File: src/rtl/fnd_scan_controller.sv
// Multiplexed common-anode 7-segment scan driver with LZB, decimal points, blink and guard blanking.
// Optional macro FND_HEX_EN: decode 0xA..0xF as hex glyphs instead of blank.
module fnd_scan_controller #(
  parameter int DIGITS       = 4,
  parameter int SCAN_DIV     = 100000,
  parameter int GUARD        = 2,
  parameter int BLINK_FRAMES = 250
) (
  input  logic                  i_clk,
  input  logic                  i_reset,
  input  logic                  i_en,
  input  logic [4*DIGITS-1:0]   i_bcd,
  input  logic [DIGITS-1:0]     i_dp,
  input  logic                  i_lzb,
  input  logic [DIGITS-1:0]     i_blink_mask,
  output logic [DIGITS-1:0]     o_digit,
  output logic [7:0]            o_font,
  output logic                  o_frame_tick
);

  localparam int CNT_W  = (SCAN_DIV > 1) ? $clog2(SCAN_DIV) : 1;
  localparam int IDX_W  = (DIGITS > 1) ? $clog2(DIGITS) : 1;
  localparam int FCNT_W = (BLINK_FRAMES > 1) ? $clog2(BLINK_FRAMES) : 1;

  logic [CNT_W-1:0]  cnt_q, cnt_d;
  logic [IDX_W-1:0]  idx_q, idx_d;
  logic [FCNT_W-1:0] fcnt_q, fcnt_d;
  logic              bph_q, bph_d;
  logic [DIGITS-1:0] digit_q, digit_d;
  logic [7:0]        font_q, font_d;
  logic              tick_q, tick_d;

  logic              slot_end_s;
  logic              last_digit_s;
  logic              upper_zero_s;
  logic [DIGITS-1:0] lzb_blank_s;
  logic [DIGITS-1:0] digit_sel_s;
  logic [3:0]        cur_bcd_s;
  logic              cur_dp_s;
  logic              cur_blink_s;
  logic              cur_lzb_s;
  logic [7:0]        glyph_s;

  function automatic logic [7:0] decode(input logic [3:0] v);
    logic [7:0] f;
    case (v)
      4'h0:    f = 8'hC0;
      4'h1:    f = 8'hF9;
      4'h2:    f = 8'hA4;
      4'h3:    f = 8'hB0;
      4'h4:    f = 8'h99;
      4'h5:    f = 8'h92;
      4'h6:    f = 8'h82;
      4'h7:    f = 8'hF8;
      4'h8:    f = 8'h80;
      4'h9:    f = 8'h98;
`ifdef FND_HEX_EN
      4'hA:    f = 8'h88;
      4'hB:    f = 8'h83;
      4'hC:    f = 8'hC6;
      4'hD:    f = 8'hA1;
      4'hE:    f = 8'h86;
      4'hF:    f = 8'h8E;
`endif
      default: f = 8'hFF;
    endcase
    return f;
  endfunction

  always_comb begin
    cnt_d        = cnt_q;
    idx_d        = idx_q;
    fcnt_d       = fcnt_q;
    bph_d        = bph_q;
    digit_d      = {DIGITS{1'b1}};
    font_d       = 8'hFF;
    tick_d       = 1'b0;
    slot_end_s   = (cnt_q == CNT_W'(SCAN_DIV - 1));
    last_digit_s = (idx_q == IDX_W'(DIGITS - 1));
    upper_zero_s = 1'b1;
    lzb_blank_s  = '0;
    digit_sel_s  = '1;
    cur_bcd_s    = 4'h0;
    cur_dp_s     = 1'b0;
    cur_blink_s  = 1'b0;
    cur_lzb_s    = 1'b0;

    // Walk from the most significant digit down so each digit knows whether all above are zero.
    for (int k = DIGITS - 1; k >= 0; k--) begin
      upper_zero_s   = upper_zero_s & (i_bcd[4*k +: 4] == 4'h0);
      lzb_blank_s[k] = (k != 0) ? upper_zero_s : 1'b0;
    end

    for (int k = 0; k < DIGITS; k++) begin
      digit_sel_s[k] = (idx_q == IDX_W'(k)) ? 1'b0 : 1'b1;
      cur_bcd_s      = (idx_q == IDX_W'(k)) ? i_bcd[4*k +: 4]  : cur_bcd_s;
      cur_dp_s       = (idx_q == IDX_W'(k)) ? i_dp[k]          : cur_dp_s;
      cur_blink_s    = (idx_q == IDX_W'(k)) ? i_blink_mask[k]  : cur_blink_s;
      cur_lzb_s      = (idx_q == IDX_W'(k)) ? lzb_blank_s[k]   : cur_lzb_s;
    end

    glyph_s = decode(cur_bcd_s);
    if (i_lzb && cur_lzb_s) begin
      glyph_s[6:0] = 7'h7F;
    end else begin
      glyph_s[6:0] = glyph_s[6:0];
    end
    glyph_s[7] = ~cur_dp_s;
    if (cur_blink_s && !bph_q) begin
      glyph_s = 8'hFF;
    end else begin
      glyph_s = glyph_s;
    end

    if (i_en) begin
      font_d  = glyph_s;
      digit_d = (cnt_q < CNT_W'(GUARD)) ? {DIGITS{1'b1}} : digit_sel_s;
      if (slot_end_s) begin
        cnt_d = '0;
        idx_d = last_digit_s ? '0 : idx_q + IDX_W'(1);
        if (last_digit_s) begin
          tick_d = 1'b1;
          if (fcnt_q == FCNT_W'(BLINK_FRAMES - 1)) begin
            fcnt_d = '0;
            bph_d  = ~bph_q;
          end else begin
            fcnt_d = fcnt_q + FCNT_W'(1);
          end
        end else begin
          tick_d = 1'b0;
        end
      end else begin
        cnt_d = cnt_q + CNT_W'(1);
      end
    end else begin
      // Parking the prescaler at 0 makes the guard interval precede the held digit on resume.
      cnt_d = '0;
    end
  end

  always_ff @(posedge i_clk or posedge i_reset) begin
    if (i_reset) begin
      cnt_q   <= '0;
      idx_q   <= '0;
      fcnt_q  <= '0;
      bph_q   <= 1'b1;
      digit_q <= {DIGITS{1'b1}};
      font_q  <= 8'hFF;
      tick_q  <= 1'b0;
    end else begin
      cnt_q   <= cnt_d;
      idx_q   <= idx_d;
      fcnt_q  <= fcnt_d;
      bph_q   <= bph_d;
      digit_q <= digit_d;
      font_q  <= font_d;
      tick_q  <= tick_d;
    end
  end

  assign o_digit      = digit_q;
  assign o_font       = font_q;
  assign o_frame_tick = tick_q;

endmodule

File: config.mk
export PLATFORM = ihp-sg13g2
export DESIGN_NAME = fnd_scan_controller
export DESIGN_NICKNAME = d
export VERILOG_FILES = /design/src/rtl/fnd_scan_controller.sv
export SDC_FILE = /design/constraint.sdc
export NUM_CORES = 1
export LEC_CHECK = 0
export BUFFER_PORTS_ARGS = -buffer_cell sg13g2_buf_4
export CAP_MARGIN = 30
export CORE_MARGIN = 20
export CORE_UTILIZATION = 55
export CTS_CLUSTER_SIZE = 7
export DETAILED_ROUTE_END_ITERATION = 12
export PLACE_DENSITY = 0.88
export SLEW_MARGIN = 15
export SYNTH_ARGS = -nofsm -noshare
export SYNTH_HDL_FRONTEND = slang
export SYNTH_SLANG_ARGS = --single-unit
File: constraint.sdc
create_clock -name i_clk -period 2 [get_ports i_clk]
set_input_delay 0 -clock i_clk [delete_from_list [all_inputs] [get_ports i_clk]]
set_output_delay 0 -clock i_clk [all_outputs]
set_load 0.02 [all_outputs]
==> impl_results.md, run 1 <==
- Status: finished, final reports clean
- Max FO, Critical Path: 8
- Slew @ Worst Pin: 0.331 ns
- Clk root buf: buf_4
- Vias in the first global route: 1716
- Primary FF master, synth: dfrbpq_1
- Cells after synthesis: roughly 230
- Max Slew Vio Count: 0
- Die Area: around 16000 um^2
- Synth cell count leaders: 41 x dfrbpq_1, 25 x nor2_1, 20 x inv_1
- Postcts setup bufs: 0
- First-pass GRT wire length: ~11000 um
- F_max: roughly 690 MHz
- Clock skew: approximately 0.0042 ns
- Hold Vio Cnt, Final: 0
- Crit path buf inv count: 1
- Setup crit start: idx_q[0]
- Via/cell ratio: 6.00
- Ys Warns: 1
- Top layer in use: Metal5
- Nature of the critical path endpoint: flip-flop
- Max incr delay on CP: 0.38 ns
- GRT Overall Usage: 0.0622
- Initial Util: 0.597
- Final Setup Violations: 0
- Setup TNS: 0 ns
- Drt pass-1 iters: 4
- Synth Net Count: 259
- Area leader, netlist: dfrbpq_1
- Crit path time final: 1.45 ns
- Fraction of layout cells with a size suffix above 1: 0.174
- Critical path required time: ~2.1 ns
- Routed vias: between 1500 and 2000
- Port Buffer Count: 40
- Avg WL per Cell: 23.5 um
- Number of synthesized register bits: 41
- Hold Crit Class: in2async
- Max Cap Viol: 0
- Max-fanout violation count: 0
- Post-Syn Area: 4050 um^2
- Htree depth: 3
- Fin crit share: 0.727
- Area added between synthesis and finish: 17.6%
- Crit path max-delay family: simple AND/OR/NAND/NOR gates
- Tap cells: 0
- Clock latency on the worst-skew pair: around 0.23 ns
- Cell row count: 21
- Post-route ant nets: 0
- Yosys cell types: 31
- Metal4 WL post-DR: 281 um
- Crit path cell chain: buf_1 -> mux4_1 -> and2_1 -> or3_1 -> o21ai_1 -> nor2b_1
- Chip Height: 126 um
- Reg clk slew, reported paths: 0.04 ns
- IO Pins: 41
- Setup CP Type: reg2reg
- Finished Cell Area: 4760 um^2
- Routed wire length: ~6900 um
- Initial antenna violation count: 0
- Core ar.: 6780 um^2
- Post_cts resized: 0
- CTS Buf Count: 9
- Most numerous cell in the Yosys netlist: dfrbpq_1
- Metal3 wire len: between 2000 and 3000 um
- Nets@finish: around 320
- Synth area leaders: dfrbpq_1 50%, mux4_1 5.6%, xnor2_1 5.0%
- Sink Count: 41
- DRC Markers: 0
- TritonCTS clock tree: done
- Post-synth top area share: 0.496
- Grt ovf: 0
- Pwr dens: 342 nW/um^2
- Leak: ~160 nW
- RSZ-0062 raised after global routing: no
- Die Width: 126 um
- Clock buffer depth: 2
- Slew HR: 0.868
- Largest net degree at the start of global routing: 9
- Max rail drop VDD: slightly above 0.005 V
- Syn avg cell area: 17.5 um^2
- R2R Path Start: idx_q[0]
- DP HPWL: around 5400 um
- CTS Hold Bufs: 1
- Worst EP arrival: approximately 1.6 ns
- Sequential area share after synthesis: 0.496
- Placer Congestion: 0.482
- N_diodes: 0
- Wl on Metal2: 4010 um
- Initial DRC Count: 76
- Placed instance area: 4580 um^2
- Startpoint types: flip-flop
- Crit path max-delay cell type: mux4_1
area by class of cell:
type | count | area (um^2)
multi-input cells | 160 | 1770
clock buffers | 9 | 131
repair buffers | 56 | 706
clock inverters | 7 | 38.1
inverters | 20 | 109
fillers | 301 | 2020
flip-flops and latches | 41 | 2010
registers in the layout (all words and copies together) (netlist names):
signal	cells
o_font	8
o_digit	4
idx_q	2
cnt_q	17
fcnt_q	8
o_frame_tick	1
bph_q	1
routing by layer:
layer,up-vias,track usage
Metal1,957,-
Metal2,755,0.178
Metal3,43,0.0831
Metal4,2,0
Metal5,-,0
worst register-to-register path: stages, from the launching register on:
cell and delay [ns]:
dfrbpq_1 0.23, buf_1 0.26, mux4_1 0.39, and2_1 0.15, or3_1 0.17, o21ai_1 0.04
nor2b_1 0.10
power breakdown:
part	total (mW)	internal, mW	switching, mW
Combinational	0.139	0.0733	0.0660
Sequential	1.13	1.12	0.00657
Clock	0.357	0.175	0.182
worst paths after layout:
check                       endpoint  depth (start not counted)  slack [ns]
min reg2reg                    bph_q                          1        0.30
min                        fcnt_q[6]                          2         0.1
min in group i_clk         o_font[7]                          3        0.12
max                        o_font[0]                          6        0.55
max in group asynchronous  o_font[3]                          4        1.41
max reg2reg                o_font[0]                          6        0.55
kinds of logic after synthesis:
kind of cell / after synthesis / share of synthesized area
buf+inv: 30 / 0.0672
simple gates: 107 / 0.245
mux: 6 / 0.0564
compound gates: 26 / 0.0609
flops: 41 / 0.496
xor+xnor: 21 / 0.0752
per-stage QoR:
| step | utilization | hold WS (ns) | power, mW | std cells | setup slack, ns |
|---|---|---|---|---|---|
| 3_3_place_gp | 0.675 | 0.170 | 1.28 | 276 | 0.633 |
| 6_report | 0.702 | 0.0996 | 1.63 | 293 | 0.547 |
| 4_1_cts | 0.702 | 0.0860 | 1.65 | 293 | 0.551 |
| 5_1_grt | 0.702 | 0.0932 | 1.68 | 293 | 0.454 |
| 3_5_place_dp | 0.675 | 0.169 | 1.28 | 276 | 0.569 |
| 2_1_floorplan | - | 0.0865 | 1.22 | 231 | 0.891 |
cells in the final DEF (no fill, tap or decap), drive strengths merged:
cell,netlist,routed
nand2,14,14
a22oi,1,1
nand3b,3,3
a21o,1,1
inv,20,27
or2,1,1
nor4,7,7
or3,2,2
dlygate4sd3,0,1
nand4,5,5
a21oi,6,6
and4,4,4
a221oi,1,1
nand2b,1,1
nand3,13,13
dfrbpq,41,41
and3,4,4
xnor2,14,14
o21ai,17,17
nor2,25,25
nor2b,8,8
mux4,6,6
or4,1,1
buf,10,64
nor3,13,13
and2,6,6
xor2,7,7
Power figures use the tool's default switching activity.
==> inputs of run 2 (changes only) <==
==> constraint.sdc (replaced) <==
create_clock -name i_clk -period 1.4 [get_ports i_clk]
set_input_delay 0 -clock i_clk [delete_from_list [all_inputs] [get_ports i_clk]]
set_output_delay 0 -clock i_clk [all_outputs]
set_load 0.02 [all_outputs]
==> impl_results.md, run 2 (synthesis results as in run 1) <==
- Max FFs per register: 17
- Final core utilization: 0.705
- Placed instance area: 4600 um^2
- IO Pins: 41
- Htree depth: 3
- Routed wire length: 7190 um
- TritonCTS clock tree: done
- Vias in the first global route: around 1800
- Port Buffer Count: 40
- Slew HR: 0.864
- Finished Cell Area: between 4000 and 5000 um^2
- R2R setup slack: 0.1 ns
- Avg WL per Cell: between 20 and 25 um
- Chip Height: 126 um
- DP HPWL: 5810 um
- Initial DRC Count: 97
- N_diodes: 0
- Cell row count: 21
- Switching Share: 0.159
- Largest net degree at the start of global routing: 9
- Multi-input logic area: 1770 um^2
- Clock skew: 0.00571 ns
- Max Cap Viol: 0
- Worst EP arrival: 1.38 ns
- Nets@finish: 318
- Nature of the critical path endpoint: flip-flop
- R2R Path Start: idx_q[1]
- Clock share of power: 0.221
- Hold Crit Class: in2async
- Slew @ Worst Pin: 0.340 ns
- Placer Congestion: roughly 0.48
- Crit path cell chain: buf_1 -> mux4_1 -> a21oi_1 -> o21ai_1 -> nor4_1
- Die Area: 15800 um^2
- Grt ovf: 0
- First-pass GRT wire length: around 12000 um
- Via/cell ratio: 6.25
- Initial antenna violation count: 0
- Sequential Power Share: 0.693
- Final Setup Violations: 0
- Commonest cells after routing, fill and taps aside: 49 x buf_4, 40 x dfrbpq_1, 27 x inv_1
- Max rail drop VDD: 0.00250 V
- Setup CP Type: reg2reg
- Area added between synthesis and finish: 18.0%
- Biggest register: cnt_q
- Post-route ant nets: 0
- Setup TNS: 0 ns
- Pwr dens: 488 nW/um^2
- Most used routing layer: Metal2
- Max incr delay on CP: 0.32 ns
- Core ar.: between 6000 and 7000 um^2
- Internal power: 1.96 mW
- Crit path max-delay cell type: dfrbpq_1
- Metal3 GRT Util: 0.0862
- RSZ-0062 raised after global routing: no
- Postcts setup bufs: 0
- Clock latency on the worst-skew pair: 0.23 ns
- Most common cell after layout, fill and taps aside: buf_4
- Startpoint types: flip-flop
- GR Util Metal4: 0
- Crit path buf inv count: 1
- Status: finished, final reports clean
- Sequential Area: 2010 um^2
- GRT Overall Usage: 0.0655
- Routing usage on Metal2: 0.189
- Fraction of layout cells with a size suffix above 1: 0.183
- F_max: 769 MHz
- Fin crit share: 0.929
- Fill count: 326
- CTS Buf Count: 9
- Sink Count: between 40 and 50
- R2r endpoint: o_font[4]
- Tot Pwr: 2.33 mW
- Leak: 151 nW
- DRC Markers: 0
- Max FO, Critical Path: 8
- Combinational group share of total power: 0.086
- Clock buffer depth: 2
- Crit path max-delay family: compound AO/OA/AOI/OAI gates
- Max-fanout violation count: 0
- Max Slew Vio Count: 0
- Clk root buf: buf_4
- Switching pwr: 0.372 mW
- Critical path required time: around 1.5 ns
- Hold Vio Cnt, Final: 0
- Initial Util: 0.597
- Tap cells: 0
- R2R depth: 5
- Crit path time final: 1.30 ns
- Drt pass-1 iters: 4
- Routed vias: approximately 1800
- Reg clk slew, reported paths: roughly 0.05 ns
- Die Width: roughly 130 um
run 2: changes by cell type in the layout (fill, tap and decap cells not counted):
| cell | delta |
|---|---|
| dfrbpq_2 | +1 |
| dfrbpq_1 | -1 |
| buf_2 | +2 |
run 2: final cells by class:
cell class / instances / area share
inverter: 20 / 0.0228
clock inverter: 7 / 0.00797
clock buffer: 9 / 0.0273
timing repair buffer: 58 / 0.151
multi-input combinational: 160 / 0.370
sequential: 41 / 0.420
run 2: how the worst max path moves through the flow:
stage / startpoint / to / slack [ns] / cells after the start
2_1_floorplan: cnt_q[0] / fcnt_q[3] / 0.29 / 8
3_3_place_gp: idx_q[1] / o_font[4] / 0.10 / 5
3_5_place_dp: idx_q[0] / o_font[1] / 0.11 / 7
4_1_cts: idx_q[0] / o_font[1] / 0.09 / 7
5_1_grt: idx_q[1] / o_font[4] / 0.01 / 5
6_report: idx_q[1] / o_font[4] / 0.1 / 5
run 2: worst register-to-register path, stage delays in order, from the launching register on:
cell and delay [ns]:
dfrbpq_1 0.32, buf_1 0.15, mux4_1 0.15, a21oi_1 0.15
o21ai_1 0.20, nor4_1 0.19
run 2: per-stage QoR:
| step | hold WS, ns | instances | setup WS (ns) |
|---|---|---|---|
| floorplan | 0.0865 | 231 | 0.291 |
| global route | 0.111 | 295 | 0.0145 |
| finish | 0.0984 | 295 | 0.0989 |
| global placement | 0.168 | 278 | 0.100 |
| CTS | 0.0984 | 295 | 0.0928 |
| detailed placement | 0.173 | 278 | 0.107 |
run 2: timing repair:
action	in CTS	in global routing
hold buffers	1	0
endpoints found under the setup margin	0	2
endpoints found under the hold margin	1	0
resized for setup	0	1
run 2: power by group through the flow:
stage	combinational [mW]	clock, mW	sequential (mW)
floorplan	0.104	0	1.63
global placement	0.193	0	1.64
detailed placement	0.200	0	1.64
CTS	0.202	0.532	1.62
global route	0.219	0.577	1.62
finish	0.201	0.515	1.62
run 2: per-layer routing:
metal / share of wire / wire length [um] / vias up
Metal1: - / - / 959
Metal2: 0.58 / 4190 / 834
Metal3: 0.38 / 2740 / 51
Metal4: 0.035 / 254 / 0
Metal5: 0 / 0 / -
==> inputs of run 3 (changes only) <==
--- a/config.mk
+++ b/config.mk
@@ -8,10 +8,11 @@
 export BUFFER_PORTS_ARGS = -buffer_cell sg13g2_buf_4
 export CAP_MARGIN = 30
 export CORE_MARGIN = 20
-export CORE_UTILIZATION = 55
+export CORE_UTILIZATION = 50
 export CTS_CLUSTER_SIZE = 7
 export DETAILED_ROUTE_END_ITERATION = 12
-export PLACE_DENSITY = 0.88
+export MAX_ROUTING_LAYER = Metal4
+export PLACE_DENSITY = 0.81
 export SLEW_MARGIN = 15
 export SYNTH_ARGS = -nofsm -noshare
 export SYNTH_HDL_FRONTEND = slang
==> impl_results.md, run 3 (synthesis results as in run 1) <==
- Status: finished, final reports clean
- Post_cts resized: 0
- CTS Hold Bufs: 1
- Top layer in use: Metal4
- Via/cell ratio: 5.90
- Fraction of layout cells with a size suffix above 1: 0.184
- Crit path time final: 1.26 ns
- Setup crit start: idx_q[1]
- Max FO, Critical Path: 8
- Metal3 wire len: 2530 um
- Chip Height: 130 um
- R2R setup slack: 0.14 ns
- Biggest register: cnt_q
- Crit path cell chain: buf_2 -> mux4_1 -> buf_1 -> nor2b_1 -> or3_1 -> o21ai_1 -> nor2b_1
- GRT Overall Usage: 0.0834
- Initial antenna violation count: 0
- Grt ovf: 0
- Wl on Metal2: about 4200 um
- Hold Vio Cnt, Final: 0
- Die Width: 130 um
- Reg clk slew, reported paths: 0.04 ns
- Critical path required time: 1.51 ns
- Die Area: 16900 um^2
- DP HPWL: 5600 um
- Clock skew: 0.00373 ns
- Max rail drop VDD: 0.00348 V
- Setup TNS: 0 ns
- Setup CP Type: reg2reg
- R2r endpoint: o_font[0]
- Post-route ant nets: 0
- Crit path max-delay cell type: dfrbpq_1
- First-pass GRT wire length: 11200 um
- Finished Cell Area: 4800 um^2
- Slew HR: 0.879
- Avg WL per Cell: roughly 24 um
- DRC Markers: 0
- CTS Buf Count: 9
- R2R depth: 7
- Most common cell after layout, fill and taps aside: buf_4
- Hold Crit Class: in2async
- Sink Count: 41
- IO Pins: 41
- TritonCTS clock tree: done
- Tap cells: 0
- Metal4 WL post-DR: around 150 um
- Max Slew Vio Count: 0
- Cell row count: 23
- Final Setup Violations: 0
- N_diodes: 0
- Slew @ Worst Pin: 0.303 ns
- Placed Cells incl. Taps: 277
- R2R Path Start: idx_q[1]
- Largest net degree at the start of global routing: 9
- Routed vias: 1736
- Drt pass-1 iters: 4
- Vias in the first global route: 1790
- F_max: just under 800 MHz
- Area added between synthesis and finish: 18.6%
- Core ar.: 7800 um^2
- Commonest cells after routing, fill and taps aside: 49 x buf_4, 41 x dfrbpq_1, 27 x inv_1
- Placer Congestion: 0.637
- Placed instance area: ~4600 um^2
- Postcts setup bufs: 0
- Worst slack, placed: ~0.14 ns
- Crit-path most repeated cell: nor2b_1
- Nets@finish: roughly 320
- Port Buffer Count: 40
- Clk root buf: buf_4
- Max Cap Viol: 0
- Max FFs per register: 17
- Clock buffer depth: 2
- Clock latency on the worst-skew pair: ~0.23 ns
- Max incr delay on CP: a little over 0.3 ns
- Worst EP arrival: 1.36 ns
- Final WS setup: roughly 0.14 ns
- Max-fanout violation count: 0
- Nature of the critical path endpoint: flip-flop
- Initial Util: 0.519
- Leak: 214 nW
- Pwr dens: 485 nW/um^2
- Non-Filler Instances: 294
- Initial DRC Count: 96
- Fin crit share: 0.899
- Routed wire length: just under 7000 um
- Startpoint types: flip-flop
- Htree depth: 3
- Final core utilization: 0.616
- RSZ-0062 raised after global routing: no
-- run 3: area by class of cell --
| class | count | area [um^2] |
|---|---|---|
| sequential | 41 | 2010 |
| inverter | 20 | 109 |
| clock inverter | 7 | 38.1 |
| multi-input combinational | 160 | 1770 |
| clock buffer | 9 | 131 |
| fill | 412 | 3000 |
| timing repair buffer | 57 | 748 |
-- run 3: power by group --
group	switching (mW)	internal (mW)	total, mW
Sequential	0.00958	1.61	1.62
Clock	0.260	0.251	0.511
Combinational	0.0946	0.108	0.203
Total	0.365	1.97	2.33
-- run 3: how the worst max path moves through the flow --
stage	endpoint	slack, ns	cells after the start
2_1_floorplan	fcnt_q[3]	0.29	8
3_3_place_gp	o_font[4]	0.14	5
3_5_place_dp	o_font[4]	0.14	5
4_1_cts	o_font[4]	0.12	5
5_1_grt	o_font[4]	0.002	5
6_report	o_font[0]	0.14	7
-- run 3: metrics by stage --
step / power [mW] / hold WS (ns)
final: 2.33 / 0.110
after global routing: 2.41 / 0.0955
after CTS: 2.34 / 0.109
after detailed placement: 1.84 / 0.169
after global placement: 1.83 / 0.169
after floorplan: 1.74 / 0.0865
-- run 3: routing by layer --
| layer | GRT usage | vias up |
|---|---|---|
| Metal1 | - | 956 |
| Metal2 | 0.167 | 752 |
| Metal3 | 0.0829 | 28 |
| Metal4 | 0 | 0 |
| Metal5 | - | - |
-- run 3: critical path: cells and delay by family, from the launching register on --
family                 cells  cell delay (ns)
AOI/OAI and AO/OA          1             0.04
buffers and inverters      2             0.30
DFF                        1             0.31
muxes                      1             0.19
and+or+nand+nor            3             0.30
